### src/rtl/mips_pkg.sv
// Shared encodings for the MIPS pipeline control slice.
//   - Opcode and funct values decoded in ID.
//   - Forward-select encodings driven to the EX operand muxes.
//   - Tracker entry describing the destination of an in-flight instruction.
//   - Hazard FSM states.
package mips_pkg;

   localparam logic [5:0] ALUop   = 6'h00;
   localparam logic [5:0] Jop     = 6'h02;
   localparam logic [5:0] JALop   = 6'h03;
   localparam logic [5:0] ADD_IMM = 6'h08;
   localparam logic [5:0] LW      = 6'h23;
   localparam logic [5:0] SW      = 6'h2B;

   localparam logic [5:0] FUNCT_MULT = 6'h18;

   localparam logic [1:0] FWD_REG   = 2'b00;
   localparam logic [1:0] FWD_MEMWB = 2'b01;
   localparam logic [1:0] FWD_EXMEM = 2'b10;

   typedef struct packed {
      logic       vld;
      logic [4:0] dest;
      logic       is_load;
   } trk_t;

   typedef enum logic {RUN, MUL_BUSY} state_t;

endpackage

### src/rtl/fwd_match.sv
// Combinational forward-select for one source register.
//   src               : source register read by the ID instruction
//   ex_vld/ex_dest    : tracker of the instruction currently in EX
//   mem_vld/mem_dest  : tracker of the instruction currently in MEM
//   sel               : FWD_EXMEM, FWD_MEMWB or FWD_REG
// Sampled while the consumer is still in ID, so the EX producer will sit in
// MEM (EXMEMALUOut) and the MEM producer in WB (MEMWBValue) once the consumer
// reaches EX. The newer producer wins; r0 is never forwarded.
module fwd_match
   import mips_pkg::*;
(
   input  logic [4:0] src,
   input  logic       ex_vld,
   input  logic [4:0] ex_dest,
   input  logic       mem_vld,
   input  logic [4:0] mem_dest,
   output logic [1:0] sel
);

   always_comb begin
      sel = FWD_REG;
      if (ex_vld && (ex_dest != 5'd0) && (ex_dest == src))
         sel = FWD_EXMEM;
      else if (mem_vld && (mem_dest != 5'd0) && (mem_dest == src))
         sel = FWD_MEMWB;
   end

endmodule

### src/rtl/fwd_hazard_ctrl.sv
// Forwarding and hazard controller for the EX-stage operand muxes.
//   clock, reset_n      : pipeline clock, asynchronous active-low reset
//   id_valid, id_op,
//   id_funct, id_rs,
//   id_rt, id_rd        : instruction currently in ID
//   flush               : squash the ID instruction (taken jump/branch)
//   stall               : hold PC and IF/ID (combinational)
//   ex_bubble           : load a NOP into ID/EX this edge (combinational)
//   ex_hold             : ID/EX keeps its contents this edge (combinational)
//   mul_busy            : registered, high while a multi-cycle MULT occupies EX
//   fa, fb              : registered ALU A/B forward selects
module fwd_hazard_ctrl
   import mips_pkg::*;
#(
   parameter int unsigned MULT_CYCLES = 4
) (
   input  logic       clock,
   input  logic       reset_n,
   input  logic       id_valid,
   input  logic [5:0] id_op,
   input  logic [5:0] id_funct,
   input  logic [4:0] id_rs,
   input  logic [4:0] id_rt,
   input  logic [4:0] id_rd,
   input  logic       flush,
   output logic       stall,
   output logic       ex_bubble,
   output logic       ex_hold,
   output logic       mul_busy,
   output logic [1:0] fa,
   output logic [1:0] fb
);

   localparam logic [3:0] CNT_LOAD = 4'(MULT_CYCLES - 1);

   state_t     state, state_nxt;
   logic [3:0] cnt, cnt_nxt;

   // trk_p0 = EX, trk_p1 = MEM, trk_p2 = WB
   trk_t       trk_p0, trk_p1, trk_p2;
   trk_t       id_entry;

   logic       id_live;
   logic       id_dest_vld;
   logic [4:0] id_dest;
   logic       reads_rs, reads_rt;
   logic       load_use, mult_enter;
   logic [1:0] sel_a, sel_b;
   logic       unused_trk;

   assign id_live = id_valid && !flush;

   always_comb begin
      id_dest_vld = 1'b0;
      id_dest     = 5'd0;
      case (id_op)
         ALUop:       begin id_dest_vld = 1'b1; id_dest = id_rd;  end
         LW, ADD_IMM: begin id_dest_vld = 1'b1; id_dest = id_rt;  end
         JALop:       begin id_dest_vld = 1'b1; id_dest = 5'd31; end
         default:     ;
      endcase
      reads_rs = (id_op == ALUop) || (id_op == LW) || (id_op == SW) || (id_op == ADD_IMM);
      reads_rt = (id_op == ALUop) || (id_op == SW);

      // Writes to r0 are never tracked, so they can neither forward nor stall.
      id_entry.vld     = id_live && id_dest_vld && (id_dest != 5'd0);
      id_entry.dest    = id_dest;
      id_entry.is_load = (id_op == LW);
   end

   fwd_match u_match_rs (
      .src      (id_rs),
      .ex_vld   (trk_p0.vld),
      .ex_dest  (trk_p0.dest),
      .mem_vld  (trk_p1.vld),
      .mem_dest (trk_p1.dest),
      .sel      (sel_a)
   );

   fwd_match u_match_rt (
      .src      (id_rt),
      .ex_vld   (trk_p0.vld),
      .ex_dest  (trk_p0.dest),
      .mem_vld  (trk_p1.vld),
      .mem_dest (trk_p1.dest),
      .sel      (sel_b)
   );

   // A load in EX cannot supply its data until MEM completes, so a reader in
   // ID must wait one cycle and then take it from MEMWBValue.
   assign load_use = (state == RUN) && id_live && trk_p0.vld && trk_p0.is_load &&
                     ((reads_rs && (trk_p0.dest == id_rs)) ||
                      (reads_rt && (trk_p0.dest == id_rt)));

   assign mult_enter = id_live && !load_use && (id_op == ALUop) &&
                       (id_funct == FUNCT_MULT) && (MULT_CYCLES > 1);

   always_comb begin
      state_nxt = state;
      cnt_nxt   = cnt;
      stall     = 1'b0;
      ex_bubble = 1'b0;
      ex_hold   = 1'b0;
      case (state)
         RUN: begin
            if (load_use) begin
               stall     = 1'b1;
               ex_bubble = 1'b1;
            end else if (flush) begin
               ex_bubble = 1'b1;
            end
            if (mult_enter) begin
               state_nxt = MUL_BUSY;
               cnt_nxt   = CNT_LOAD;
            end
         end
         MUL_BUSY: begin
            stall   = 1'b1;
            ex_hold = 1'b1;
            cnt_nxt = cnt - 4'd1;
            // Leaving here still holds EX once more, giving MULT_CYCLES in EX.
            if (cnt == 4'd1)
               state_nxt = RUN;
         end
         default: state_nxt = RUN;
      endcase
   end

   always_ff @(posedge clock or negedge reset_n) begin
      if (!reset_n) begin
         state <= RUN;
         cnt   <= 4'd0;
      end else begin
         state <= state_nxt;
         cnt   <= cnt_nxt;
      end
   end

   assign mul_busy = (state == MUL_BUSY);

   // ID -> EX boundary: trackers and forward selects
   always_ff @(posedge clock or negedge reset_n) begin
      if (!reset_n) begin
         trk_p0 <= '0;
         trk_p1 <= '0;
         trk_p2 <= '0;
         fa     <= FWD_REG;
         fb     <= FWD_REG;
      end else if (ex_hold) begin
         // EX keeps the MULT; the slot behind it in MEM drains as a bubble.
         trk_p1 <= '0;
         trk_p2 <= trk_p1;
      end else begin
         trk_p0 <= ex_bubble ? trk_t'('0) : id_entry;
         trk_p1 <= trk_p0;
         trk_p2 <= trk_p1;
         if (ex_bubble || !id_live || (id_op != ALUop)) begin
            fa <= FWD_REG;
            fb <= FWD_REG;
         end else begin
            fa <= sel_a;
            fb <= sel_b;
         end
      end
   end

   // WB results reach readers through the write-before-read regfile, so the
   // WB tracker and the load flag beyond EX never steer a select.
   assign unused_trk = ^{trk_p2, trk_p1.is_load};

endmodule
### config.mk
export PLATFORM = asap7
export DESIGN_NAME = fwd_hazard_ctrl
export DESIGN_NICKNAME = d
export VERILOG_FILES = /design/src/rtl/mips_pkg.sv /design/src/rtl/fwd_match.sv /design/src/rtl/fwd_hazard_ctrl.sv
export SDC_FILE = /design/constraint.sdc
export NUM_CORES = 1
export LEC_CHECK = 0
export BUFFER_PORTS_ARGS = -buffer_cell BUFx4_ASAP7_75t_R
export CAP_MARGIN = 20
export CORE_AREA = 1.5 1.5 7.6 10.1
export CORNER = BC
export DETAILED_ROUTE_END_ITERATION = 12
export DIE_AREA = 0 0 9.1 11.6
export PLACE_DENSITY = 0.76
export SLEW_MARGIN = 0
export SYNTH_ARGS = -nofsm -noshare
export SYNTH_HDL_FRONTEND = slang
export SYNTH_HIERARCHICAL = 1
export SYNTH_MINIMUM_KEEP_SIZE = 0
export SYNTH_SLANG_ARGS = --single-unit
### constraint.sdc
# times in ps, capacitances in fF
create_clock -name clock -period 250 [get_ports clock]
set_clock_uncertainty 20 [all_clocks]
set_input_delay 62.5 -clock clock [delete_from_list [all_inputs] [get_ports clock]]
set_output_delay 62.5 -clock clock [all_outputs]
set_load 1 [all_outputs]
Yosys cells after proc, flatten, opt, wreduce, memory -nomap -nowiden
Index checks and enable logic that the tools add are counted.

Logic and storage cells: 78. Memories kept: 0. Latch bits: 0. Output and inout port bits: 8. Bits of input ports: 31. Register bits after elaboration: 22. Bits in writable memories: 0. Bits in read-only memories: 0.

Muxes and demuxes: 21. Bitwise gates (word level): 1. Add/subtract/negate cells: 1. Divide/modulo/power cells: 0. $mul: 0. $lt $le $gt $ge: 0. Shifts and indexed selects: 0. Reduce and logical (&&, ||, !) cells: 35. Equal/unequal tests: 11.

Operators by type and width (count): equality test 5 bit (4); logical AND 1 bit (18); one-hot mux 5 bit (3 select lines) (1); nonzero test 5 bit (3); two-way mux 7 bit (2); equality test 6 bit (second input constant) (2); two-way mux 1 bit (10); two-way mux 2 bit (4); one-hot mux 4 bit (2 select lines) (1); logical OR 1 bit (7); equality test 6 x 2 -> 1 bit (second input constant) (1); equality test 6 x 4 -> 1 bit (second input constant) (1); equality test 6 x 5 -> 1 bit (second input constant) (1); logical NOT 6 bit (1); nonzero test 6 bit (1); equality test 4 x 1 -> 1 bit (second input constant) (1); two-way mux 4 bit (1); one-hot mux 1 bit (2 select lines) (2); OR reduction 4 bit (1); subtractor 4 x 1 -> 4 bit (second input constant) (1); logical NOT 1 bit (3); inequality test 2 bit (second input constant) (1); OR reduction 2 bit (1); inverter 1 bit (1).

Depth between registers and ports, before layout
Gate-level depths: netlist of the first run.

Depth after elaboration: 13. Gate-level depth with buffers: 7. Gate-level depth less buffers: 6.

By module
The synthesis of the first run kept the hierarchy.

By module, submodules not included: fwd_hazard_ctrl (instances 1, seq. area each 8.340 um2, area each 19.377 um2, cells each 140); fwd_match (instances 2, seq. area each 0.000 um2, area each 2.610 um2, cells each 21).

Worst setup path after synthesis of the first run
No wires, ideal clock.

Path type: in2out. From: input port id_op[5]. To: output port stall. Arrival: 188.8 ps. Path slack: -21.3 ps. Buffers on the path: 1. Required time: 167.5 ps. Stages: 7. Cells stage by stage: BUFx6f -> OR3x1 -> AND2x2 -> OR4x1 -> AO21x2 -> AND2x4 -> INVx1.

Word-level cells in the longest chain between the ends: 9. Elaborated cells between the ends (all ways): 14. Those cells by class: 3 x eq/ne; 2 x mux; 9 x reduce/logical.

RTL lines: start, declared (RTL line fwd_hazard_ctrl.sv:20) `input logic [5:0] id_op,`; equality test 6 bit or logical NOT 6 bit (tied branches) (RTL line fwd_hazard_ctrl.sv:62, fwd_hazard_ctrl.sv:63); logical OR 1 bit (3 in a row) (RTL line fwd_hazard_ctrl.sv:62) `reads_rs = (id_op == ALUop) || (id_op == LW) || (id_op == SW) || (id_op == ADD_IMM);`; logical AND 1 bit (RTL line fwd_hazard_ctrl.sv:92) `((reads_rs && (trk_p0.dest == id_rs)) ||`; logical OR 1 bit (*) (RTL line fwd_hazard_ctrl.sv:92); logical AND 1 bit (*) (RTL line fwd_hazard_ctrl.sv:91) `assign load_use = (state == RUN) && id_live && trk_p0.vld && trk_p0.is_load &&`; two-way mux 1 bit (*) (RTL line fwd_hazard_ctrl.sv:106) `if (load_use) begin`; one-hot mux 1 bit (2 select lines) (*) (RTL line fwd_hazard_ctrl.sv:104) `case (state)`; end, declared (RTL line fwd_hazard_ctrl.sv:26) `output logic stall,`.

Mark *: on every way between the ends. The rest lies on a longest branch, timed or not.

Final worst setup path of the first run
From: register trk_p0[1] (netlist bit). To: output port stall.

Word-level cells in the longest chain between the ends: 6. Elaborated cells between the ends (all ways): 8. Those cells by class: 2 x eq/ne; 2 x mux; 4 x reduce/logical.

RTL lines: start, declared (RTL line fwd_hazard_ctrl.sv:40) `trk_t trk_p0, trk_p1, trk_p2;`; start signal, assigned (RTL line fwd_hazard_ctrl.sv:154) `trk_p0 <= ex_bubble ? trk_t'('0) : id_entry;`; equality test 5 bit, on equally long branches (RTL line fwd_hazard_ctrl.sv:92, fwd_hazard_ctrl.sv:93); logical AND 1 bit, on equally long branches (RTL line fwd_hazard_ctrl.sv:92, fwd_hazard_ctrl.sv:93); logical OR 1 bit (*) (RTL line fwd_hazard_ctrl.sv:92); logical AND 1 bit (*) (RTL line fwd_hazard_ctrl.sv:91); two-way mux 1 bit (*) (RTL line fwd_hazard_ctrl.sv:106); one-hot mux 1 bit (2 select lines) (*) (RTL line fwd_hazard_ctrl.sv:104).

Marked as above.

==> flow_metrics.env, run 1 <==
export IMPL_status="finished, violations left"
export IMPL_violations="setup timing"
export IMPL_peakVddDrop_mv=2.09
export IMPL_p_comb_share_pct=35.1
export IMPL_finalCriticalPeriod_ps=298
export IMPL_cts_hold_buf=0
export IMPL_grt_usage_pct=6.62
export IMPL_power_switching_uw=79.6
export IMPL_grt_start_max_net_pins=23
export IMPL_critPathLaunchType="flop"
export IMPL_hold_viol_final=0
export IMPL_layout_setup_ws_ps=-48.1
export IMPL_h_tree_depth=1
export IMPL_synth_area_um2=24.6
export IMPL_ctsRootBufferMaster="BUFx2"
export IMPL_worst_slew_pin_slew_ps=50.6
export IMPL_ys_top_cells_by_area="DFFASRHQNx1, XNOR2x2, AO32x1"
export IMPL_p_per_area_nw_per_um2=6580
export IMPL_ys_flop_type="DFFASRHQNx1"
export IMPL_drive_above_1_share_pct=42.7
export IMPL_final_common_cell="BUFx4"
export IMPL_drc=0
export IMPL_cts_buffers=3
export IMPL_power_internal_uw=145
export IMPL_crit_fanout=3
export IMPL_hold_path_class="in -> async"
export IMPL_die_y_um=11.6
export IMPL_die_x_um=9.10
export IMPL_synth_xor_area_share_pct=17.3
export IMPL_wire_per_inst_um=1.60
export IMPL_grt_remaining_overflow=0
export IMPL_clock_path_buffers=2
export IMPL_cts_setup_buffers=0
export IMPL_synth_comb_area_leader="simple AND/OR/NAND/NOR gates"
export IMPL_nFillCells=292
export IMPL_p_sw_share_pct=35.4
export IMPL_grt_pass1_wl_um=897
export IMPL_rsz0062_at_grt="yes"
export IMPL_yosysTopAreaCell="DFFASRHQNx1"
export IMPL_p_leak_nw=21.8
export IMPL_viasPerCell=5.90
export IMPL_drt_total_wl_um=538
export IMPL_syn_inst=182
export IMPL_clkLatencyLatePin_ps=37
export IMPL_port_buffer_count=38
export IMPL_yosysSeqAreaShare_pct=33.9
export IMPL_synth_compound_area_share_pct=16.2
export IMPL_start_util_pct=48.6
export IMPL_n_antenna_cell=0
export IMPL_finalCritPeriodShare_pct=119
export IMPL_final_max_slew_violation_count=0
export IMPL_crit_type="reg -> out"
export IMPL_via_count=1984
export IMPL_core_um2=50.6
export IMPL_slew_headroom_pct=84.2
export IMPL_place_gp_congestion=0.502
export IMPL_async_flop_share_pct=100
export IMPL_setup_violations=2
export IMPL_area_growth_pct=38.9
export IMPL_clkSinkCount=22
export IMPL_dr_pass1_iters=4
export IMPL_ant_nets=0
export IMPL_total_power_uw=225
export IMPL_num_rows=31
export IMPL_drt_iter0_markers=19
export IMPL_netlist_area_leader_share_pct=33.9
export IMPL_die_area_um2=106
export IMPL_synth_simple_area_share_pct=25.5
export IMPL_grt_pass1_vias=2008
export IMPL_ys_types=28
export IMPL_io_pin_count=39
export IMPL_cap_violations=0
export IMPL_clk_pin_slew_ps=31
export IMPL_end_kind="output pin"
export IMPL_ys_warn_count=34
export IMPL_worstPathRequired_ps=168
export IMPL_crit_arrival_ps=216
export IMPL_max_freq_mhz=3350
export IMPL_p_seq_share_pct=36.1
export IMPL_avgSynthCellArea_um2=0.135
export IMPL_nNetsFinal=306
export IMPL_place_ws_ps=-40.7
export IMPL_final_cell_mix="BUFx4, BUFx3, INVx1, DFFASRHQNx1, TIEHIx1"
export IMPL_synthAdderAreaFrac_pct=0
export IMPL_clockPowerShare_pct=28.7
export IMPL_cts_tree="done"
export IMPL_ys_ff_latch=22
export IMPL_dp_hpwl_um=462
-- kinds of logic (layout without fill, tap and decap cells) --
family                 count (synthesis)  after routing
AO/OA/AOI/OAI                         35             35
XOR/XNOR                              26             26
buffers and inverters                 34            105
flip-flops                            22             22
other                                  1             22
AND/OR/NAND/NOR                       64             64
-- cell type report --
class | instances | area (um^2) | share of cell area (%)
inverter | 29 | 1.28 | 3.76
sequential | 22 | 8.34 | 24.4
timing repair buffer | 72 | 6.97 | 20.4
clock buffer | 3 | 0.219 | 0.640
tap | 62 | 1.81 | 5.29
tie | 22 | 0.962 | 2.82
clock inverter | 1 | 0.0729 | 0.213
multi-input combinational | 125 | 14.5 | 42.5
-- what timing repair did --
item,in CTS,in global routing
pin swaps,6,1
setup endpoints to repair,2,2
resized for setup,3,0
-- final timing paths --
| path | start | endpoint | depth (start not counted) | slack [ps] |
|---|---|---|---|---|
| setup reg to reg | trk_p0[1]$_DFFE_PN0N_ | cnt[2]$_DFFE_PN0P_ | 7 | 23 |
| hold / removal | reset_n | fa[0]$_DFFE_PN0N_ | 1 | 7 |
| hold reg to reg | fa[1]$_DFFE_PN0N_ | fa[1]$_DFFE_PN0N_ | 2 | 27 |
| setup / recovery | trk_p0[1]$_DFFE_PN0N_ | stall | 7 | -48 |
| max in group asynchronous | reset_n | trk_p1[2]$_DFF_PN0_ | 1 | 189 |
| min in group clock | fa[1]$_DFFE_PN0N_ | fa[1]$_DFFE_PN0N_ | 2 | 27 |
-- state kept, by name, indices dropped and copies added (netlist names) --
signal and count:
trk_p0 7, trk_p1 6, cnt 4, fa 2, fb 2, mul_busy 1
-- synthesized netlist by cell type (2+ instances only) --
master       count
AND2x2          12
OR3x1            6
OAI22x1          2
INVx1           29
BUFx2            4
NOR2x1          11
AOI21x1          6
AND3x1           6
AO221x1          4
AND4x2           3
NAND2x1          5
OR5x1            2
XNOR2x1          6
NOR2x2           2
OR4x1            8
DFFASRHQNx1     22
AND5x1           4
AND4x1           3
XNOR2x2         20
AO32x1          11
AO21x1           9
-- power groups by stage --
stage               sequential (mW)  clock (mW)  combinational (mW)
floorplan                    0.0839           0              0.0386
global placement             0.0839           0              0.0782
detailed placement           0.0839           0              0.0788
CTS                          0.0813      0.0642              0.0790
global route                 0.0815      0.0681              0.0820
finish                       0.0813      0.0646              0.0790
-- stage by stage --
step           hold slack, ps  util (%)  instances  TNS, ps  instance area, um^2
5_1_grt                  6.16      67.5        336    -96.6                 34.2
4_1_cts                  8.01      67.5        336    -87.2                 34.2
3_5_place_dp             26.7      66.8        332     -146                 33.8
2_1_floorplan            25.5         -        203    -18.5                 25.6
3_3_place_gp             26.5      66.8        332     -135                 33.8
6_report                 6.50      67.5        336    -89.0                 34.2
-- critical path: stages, from the launching register on --
cell and delay, ps:
DFFASRHQNx1 53, XNOR2x2 28, OR3x1 20, OR4x1 22
AO21x2 22, AND2x4 17, INVx2 5, BUFx6f 11
-- metal layers --
metal / up-vias / routed length [um] / track usage (%) / share of wire [%]
M5: 0 / 24 / 2.39 / 4.5
M7: - / 0 / 0 / 0
M2: 1076 / 171 / 11.8 / 32
M3: 98 / 302 / 15.6 / 56
M6: 0 / 0 / 0 / 0
M1: 789 / - / - / -
M4: 21 / 41 / 1.96 / 7.6
No activity file was read; power rests on OpenSTA's default activity.
==> inputs of run 2 (changes only) <==
CORE_AREA = 1.5 1.5 7.3 9.7   (was 1.5 1.5 7.6 10.1)
DIE_AREA = 0 0 8.8 11.2   (was 0 0 9.1 11.6)
PLACE_DENSITY = 0.75   (was 0.76)
SETUP_SLACK_MARGIN = 15.0   (was unset)
SYNTH_HIERARCHICAL = unset   (was 1)
SYNTH_MINIMUM_KEEP_SIZE = unset   (was 0)
==> run 2 against run 1 <==
  * The run still ends with setup timing unresolved
  * Total power fell by 0.34%
  * Die area decreased by 6.6%
  * Sequential power is 1% higher
  * Via count shrank 13%
  * Worst hold slack better by 1.6 ps
  * Setup slack improved by 9.7 ps
  * Combinational power decreased by 15%
==> flow_metrics.env, run 2 <==
export IMPL_status="finished, violations left"
export IMPL_violations="setup timing"
export IMPL_final_util_pct=68.7
export IMPL_netlist_area_leader_share_pct=38.4
export IMPL_avgSynthCellArea_um2=0.151
export IMPL_reg2reg_slack_ps=16
export IMPL_r2r_start="trk_p0[2]$_DFFE_PN0N_"
export IMPL_ys_flop_type="DFFASRHQNx1"
export IMPL_die_y_um=11.2
export IMPL_place_gp_congestion=0.493
export IMPL_use_m2_pct=12.7
export IMPL_finalCritPeriodShare_pct=115
export IMPL_grt_use_m4_pct=2.20
export IMPL_die_area_um2=98.6
export IMPL_crit_type="reg -> out"
export IMPL_h_tree_depth=1
export IMPL_grt_pass1_vias=1710
export IMPL_max_freq_mhz=3470
export IMPL_place_area_um2=30.5
export IMPL_wire_per_inst_um=1.72
export IMPL_start_util_pct=48.0
export IMPL_n_antenna_cell=0
export IMPL_rsz0062_at_grt="yes"
export IMPL_area_growth_pct=43.1
export IMPL_fin_cells=288
export IMPL_final_cell_mix="BUFx4, BUFx3, DFFASRHQNx1, TIEHIx1, INVx1"
export IMPL_yosysTopAreaCell="DFFASRHQNx1"
export IMPL_hold_viol_final=0
export IMPL_ys_ff_latch=22
export IMPL_r2r_end="fa[1]$_DFFE_PN0N_"
export IMPL_clkSinkCount=22
export IMPL_dp_hpwl_um=434
export IMPL_worst_slew_pin_slew_ps=51.6
export IMPL_crit_fanout=3
export IMPL_clkLatencyLatePin_ps=36
export IMPL_largest_registers="trk_p0: 7 flops, trk_p1: 6 flops, cnt: 4 flops"
export IMPL_drive_above_1_share_pct=44.3
export IMPL_synth_area_um2=21.7
export IMPL_final_common_cell="BUFx4"
export IMPL_worst_r2r_path_depth=7
export IMPL_p_leak_nw=17.4
export IMPL_grt_start_max_net_pins=23
export IMPL_ys_top_cells_by_area="DFFASRHQNx1, XNOR2x2, XOR2x2"
export IMPL_top_usage_layer="M3"
export IMPL_critPathLaunchType="flop"
export IMPL_drc=0
export IMPL_viasPerCell=6.00
export IMPL_drt_iter0_markers=30
export IMPL_ctsRootBufferMaster="BUFx2"
export IMPL_grt_pass1_wl_um=800
export IMPL_p_per_area_nw_per_um2=7210
export IMPL_worstPathRequired_ps=168
export IMPL_cap_violations=0
export IMPL_cts_tree="done"
export IMPL_ys_types=27
export IMPL_layout_setup_ws_ps=-38.5
export IMPL_place_ws_ps=-29.8
export IMPL_syn_inst=144
export IMPL_regMostFlops="trk_p0"
export IMPL_die_x_um=8.80
export IMPL_end_kind="output pin"
export IMPL_num_rows=29
export IMPL_dpl_cell_count=282
export IMPL_synth_top_cells_by_count="DFFASRHQNx1, INVx1, NOR2x1"
export IMPL_finalCriticalPeriod_ps=288
export IMPL_setup_violations=2
export IMPL_via_count=1727
export IMPL_slew_headroom_pct=83.9
export IMPL_async_flop_share_pct=100
export IMPL_yosysMostFrequentCell="DFFASRHQNx1"
export IMPL_grt_usage_pct=6.28
export IMPL_critPathMaxStageDelay_ps=55
export IMPL_largest_register_ffs=7
export IMPL_peakVddDrop_mv=5.37
export IMPL_yosysSeqAreaShare_pct=38.4
export IMPL_nNetsFinal=262
export IMPL_cp_buffers_inverters=1
export IMPL_slowest_stage="DFFASRHQNx1"
export IMPL_ant_nets=0
export IMPL_dr_pass1_iters=2
export IMPL_path_cells="XOR2x2, AND5x2, AO22x2, NAND2x2, AOI21x1, BUFx4f"
export IMPL_drt_total_wl_um=495
export IMPL_clock_path_buffers=2
export IMPL_ys_warn_count=1
export IMPL_cts_buffers=3
export IMPL_use_m3_pct=13.9
export IMPL_fin_area_um2=31.1
export IMPL_port_buffer_count=38
export IMPL_core_um2=45.2
export IMPL_io_pin_count=39
export IMPL_crit_arrival_ps=206
export IMPL_final_max_slew_violation_count=0
export IMPL_hold_path_class="in -> async"
export IMPL_crit_family="flip-flops"
export IMPL_grt_remaining_overflow=0
export IMPL_clk_pin_slew_ps=28
run 2: stage by stage:
stage	hold WS [ps]	total power, mW	TNS, ps
6_report	8.07	0.224	-73.8
5_1_grt	8.47	0.230	-81.3
4_1_cts	9.34	0.224	-72.5
3_5_place_dp	17.7	0.151	-72.5
3_3_place_gp	17.9	0.150	-64.7
2_1_floorplan	16.2	0.116	0
run 2: per-layer routing:
layer / routed length, um / up-vias / part of all wire [%]
M1: - / 665 / -
M2: 175 / 954 / 35
M3: 256 / 103 / 52
M4: 57 / 5 / 12
M5: 6 / 0 / 1.2
M6: 0 / 0 / 0
M7: 0 / - / 0
run 2: kinds of logic (layout without fill, tap and decap cells):
kind of cell / count (synthesis) / after routing / synth area share (%)
AND/OR/NAND/NOR: 46 / 46 / 22.6
AO/OA/AOI/OAI: 32 / 32 / 18.7
buffers and inverters: 23 / 88 / 5.30
flip-flops: 22 / 22 / 38.4
XOR/XNOR: 20 / 20 / 14.8
other: 1 / 22 / 0.201
run 2: worst max-delay path by stage:
stage | startpoint | end | slack (ps) | cells after the start
floorplan | id_rs[1] | ex_bubble | 6 | 5
global placement | id_rs[1] | ex_bubble | -29 | 7
detailed placement | id_rs[1] | ex_bubble | -30 | 7
CTS | trk_p0[2]$_DFFE_PN0N_ | ex_bubble | -38 | 6
global route | trk_p0[2]$_DFFE_PN0N_ | ex_bubble | -42 | 6
finish | trk_p0[2]$_DFFE_PN0N_ | ex_bubble | -38 | 6
run 2: final cells by class:
cell class | count | area (um^2)
Multi-Input combinational cell | 98 | 12.5
Tap cell | 58 | 1.69
Tie cell | 22 | 0.962
Sequential cell | 22 | 8.34
Timing Repair Buffer | 66 | 6.36
Fill cell | 253 | 14.2
Clock buffer | 4 | 0.394
Inverter | 18 | 0.802
run 2: timing repair:
item | 4_1_cts | 5_1_grt
gates resized for setup | 2 | 1
pin swaps | 8 | 0
hold buffers | 0 | 0
endpoints found under the setup margin | 6 | 7
setup buffers | 2 | 0
run 2: power breakdown:
part	switching [mW]	internal [mW]	leakage (nW)	total, mW
clock network	0.0403	0.0344	0.283	0.0747
logic	0.0274	0.0399	14.9	0.0673
registers	0.00411	0.0780	2.20	0.0821
total	0.0718	0.152	17.4	0.224
==> inputs of run 3 (changes only) <==
PLACE_DENSITY = unset   (was 0.75)
PLACE_DENSITY_LB_ADDON = 0.1   (was unset)
==> run 3 against run 2 <==
  * The run still ends with setup timing unresolved
  * Die area stayed put
  * Worst hold slack better by 1.9 ps
  * Highest routed layer unchanged
  * Critical path type unchanged
  * Largest cell class unchanged
  * Flip-flop and latch count stayed put
  * Sequential share of layout area is 1.3 points lower
  * Non-clock buffer count is 12 higher
==> flow_metrics.env, run 3 (synthesis gave the netlist of run 2 again) <==
export IMPL_regMostFlops="trk_p0"
export IMPL_clockPowerShare_pct=33.0
export IMPL_dr_wl_m3_um=254
export IMPL_dpl_cell_count=284
export IMPL_path_cells="BUFx3, XOR2x2, AND5x2, AO22x2, NAND2x2, AOI21x1, BUFx4f"
export IMPL_ctsRootBufferMaster="BUFx2"
export IMPL_largest_register_ffs=7
export IMPL_crit_type="reg -> out"
export IMPL_cap_violations=0
export IMPL_wl_m2_um=174
export IMPL_final_max_slew_violation_count=0
export IMPL_setup_violations=2
export IMPL_slew_headroom_pct=84.9
export IMPL_grt_remaining_overflow=0
export IMPL_num_rows=29
export IMPL_drc=0
export IMPL_critPathMaxStageDelay_ps=46
export IMPL_status="finished, violations left"
export IMPL_worstPathRequired_ps=168
export IMPL_finalCriticalPeriod_ps=290
export IMPL_core_um2=45.2
export IMPL_io_pin_count=39
export IMPL_grt_pass1_wl_um=808
export IMPL_largest_registers="trk_p0: 7 flops, trk_p1: 6 flops, cnt: 4 flops"
export IMPL_power_internal_uw=154
export IMPL_grt_start_max_net_pins=23
export IMPL_wire_per_inst_um=1.64
export IMPL_reg2reg_slack_ps=6
export IMPL_die_y_um=11.2
export IMPL_grt_usage_pct=6.36
export IMPL_clk_pin_slew_ps=27
export IMPL_power_switching_uw=71.2
export IMPL_viasPerCell=5.82
export IMPL_drt_iter0_markers=57
export IMPL_end_kind="output pin"
export IMPL_finalCritPeriodShare_pct=116
export IMPL_final_common_cell="BUFx3"
export IMPL_p_sw_share_pct=31.7
export IMPL_wl_m4_um=43
export IMPL_dr_pass1_iters=2
export IMPL_max_freq_mhz=3450
export IMPL_place_gp_congestion=0.507
export IMPL_n_antenna_cell=0
export IMPL_p_seq_share_pct=36.5
export IMPL_crit_fanout=3
export IMPL_start_util_pct=48.0
export IMPL_critPathLaunchType="flop"
export IMPL_crit_family="flip-flops"
export IMPL_drt_total_wl_um=492
export IMPL_rsz0062_at_grt="yes"
export IMPL_hold_path_class="in -> async"
export IMPL_ant_nets=0
export IMPL_clock_path_buffers=2
export IMPL_die_x_um=8.80
export IMPL_grt_pass1_vias=1723
export IMPL_nNetsFinal=274
export IMPL_cts_buffers=3
export IMPL_drive_above_1_share_pct=47.9
export IMPL_die_area_um2=98.6
export IMPL_cts_tree="done"
export IMPL_hold_viol_final=0
export IMPL_slowest_stage="DFFASRHQNx1"
export IMPL_area_growth_pct=50.2
export IMPL_clkSinkCount=22
export IMPL_fin_tns_setup_ps=-78.3
export IMPL_dp_hpwl_um=417
export IMPL_violations="setup timing"
export IMPL_cts_hold_buf=0
export IMPL_final_cell_mix="BUFx3, BUFx4, DFFASRHQNx1, TIEHIx1, INVx1"
export IMPL_crit_arrival_ps=208
export IMPL_h_tree_depth=1
export IMPL_peakVddDrop_mv=3.94
export IMPL_fin_area_um2=32.6
export IMPL_p_comb_share_pct=30.6
export IMPL_via_count=1747
export IMPL_cp_buffers_inverters=2
export IMPL_p_leak_nw=19.3
export IMPL_p_per_area_nw_per_um2=6890
export IMPL_place_area_um2=30.6
export IMPL_layout_setup_ws_ps=-40.2
export IMPL_fin_cells=300
export IMPL_clkLatencyLatePin_ps=35
export IMPL_port_buffer_count=38
export IMPL_worst_slew_pin_slew_ps=48.4
run 3: cell count changes in the layout (fill, tap and decap cells not counted), sizes merged:
cell / before / now
BUF: 70 / 82
run 3: worst register-to-register path: stages, from the launching register on:
cell and delay, ps:
DFFASRHQNx1 46, BUFx3 17, XOR2x2 19, AND5x2 23, AO22x2 24, NAND2x2 12
BUFx3 14, BUFx6f 14, AND4x1 28, OR3x1 14
run 3: final cells by class:
cell class	instances	area, um^2
clock buffers	4	0.394
fillers	248	12.6
inverters	18	0.831
multi-input cells	98	12.9
flip-flops and latches	22	8.34
well taps	58	1.69
tie cells	22	0.962
repair buffers	78	7.52
run 3: final timing paths:
path,start,end,depth (start not counted)
max,trk_p0[5]$_DFFE_PN0N_,ex_bubble,7
min,reset_n,cnt[2]$_DFFE_PN0P_,1
max reg2reg,trk_p0[5]$_DFFE_PN0N_,cnt[1]$_DFFE_PN0P_,9
min reg2reg,trk_p0[0]$_DFFE_PN0N_,trk_p0[0]$_DFFE_PN0N_,1
max in group asynchronous,reset_n,trk_p0[4]$_DFFE_PN0N_,1
min in group clock,trk_p0[0]$_DFFE_PN0N_,trk_p0[0]$_DFFE_PN0N_,1
run 3: per-stage QoR:
step	util [%]	hold slack (ps)	worst slack [ps]	power [mW]
after floorplan	-	16.2	6.06	0.116
after global placement	67.7	17.9	-29.4	0.150
after detailed placement	67.7	18.1	-29.3	0.151
after CTS	71.0	9.29	-41.5	0.226
after global routing	72.1	7.82	-46.8	0.233
final	72.1	9.99	-40.2	0.225
run 3: what timing repair did:
action	in CTS	in global routing
endpoints found under the setup margin	9	16
resized for setup	7	4
hold endpoints to repair	0	0
gates cloned	0	0
setup buffers	7	5
pin swaps	11	3
run 3: layer usage:
layer | part of all wire (%) | GRT usage (%) | vias to the layer above
M1 | - | - | 689
M2 | 35 | 12.8 | 938
M3 | 52 | 13.3 | 103
M4 | 8.7 | 2.41 | 17
M5 | 3.9 | 2.30 | 0
M6 | 0 | 0 | 0
M7 | 0 | 0 | -
run 3: power groups by stage:
stage / Sequential (mW) / Combinational (mW) / Clock (mW)
2_1_floorplan: 0.0835 / 0.0324 / 0
3_3_place_gp: 0.0845 / 0.0657 / 0
3_5_place_dp: 0.0847 / 0.0668 / 0
4_1_cts: 0.0819 / 0.0683 / 0.0753
5_1_grt: 0.0822 / 0.0715 / 0.0789
6_report: 0.0820 / 0.0687 / 0.0742
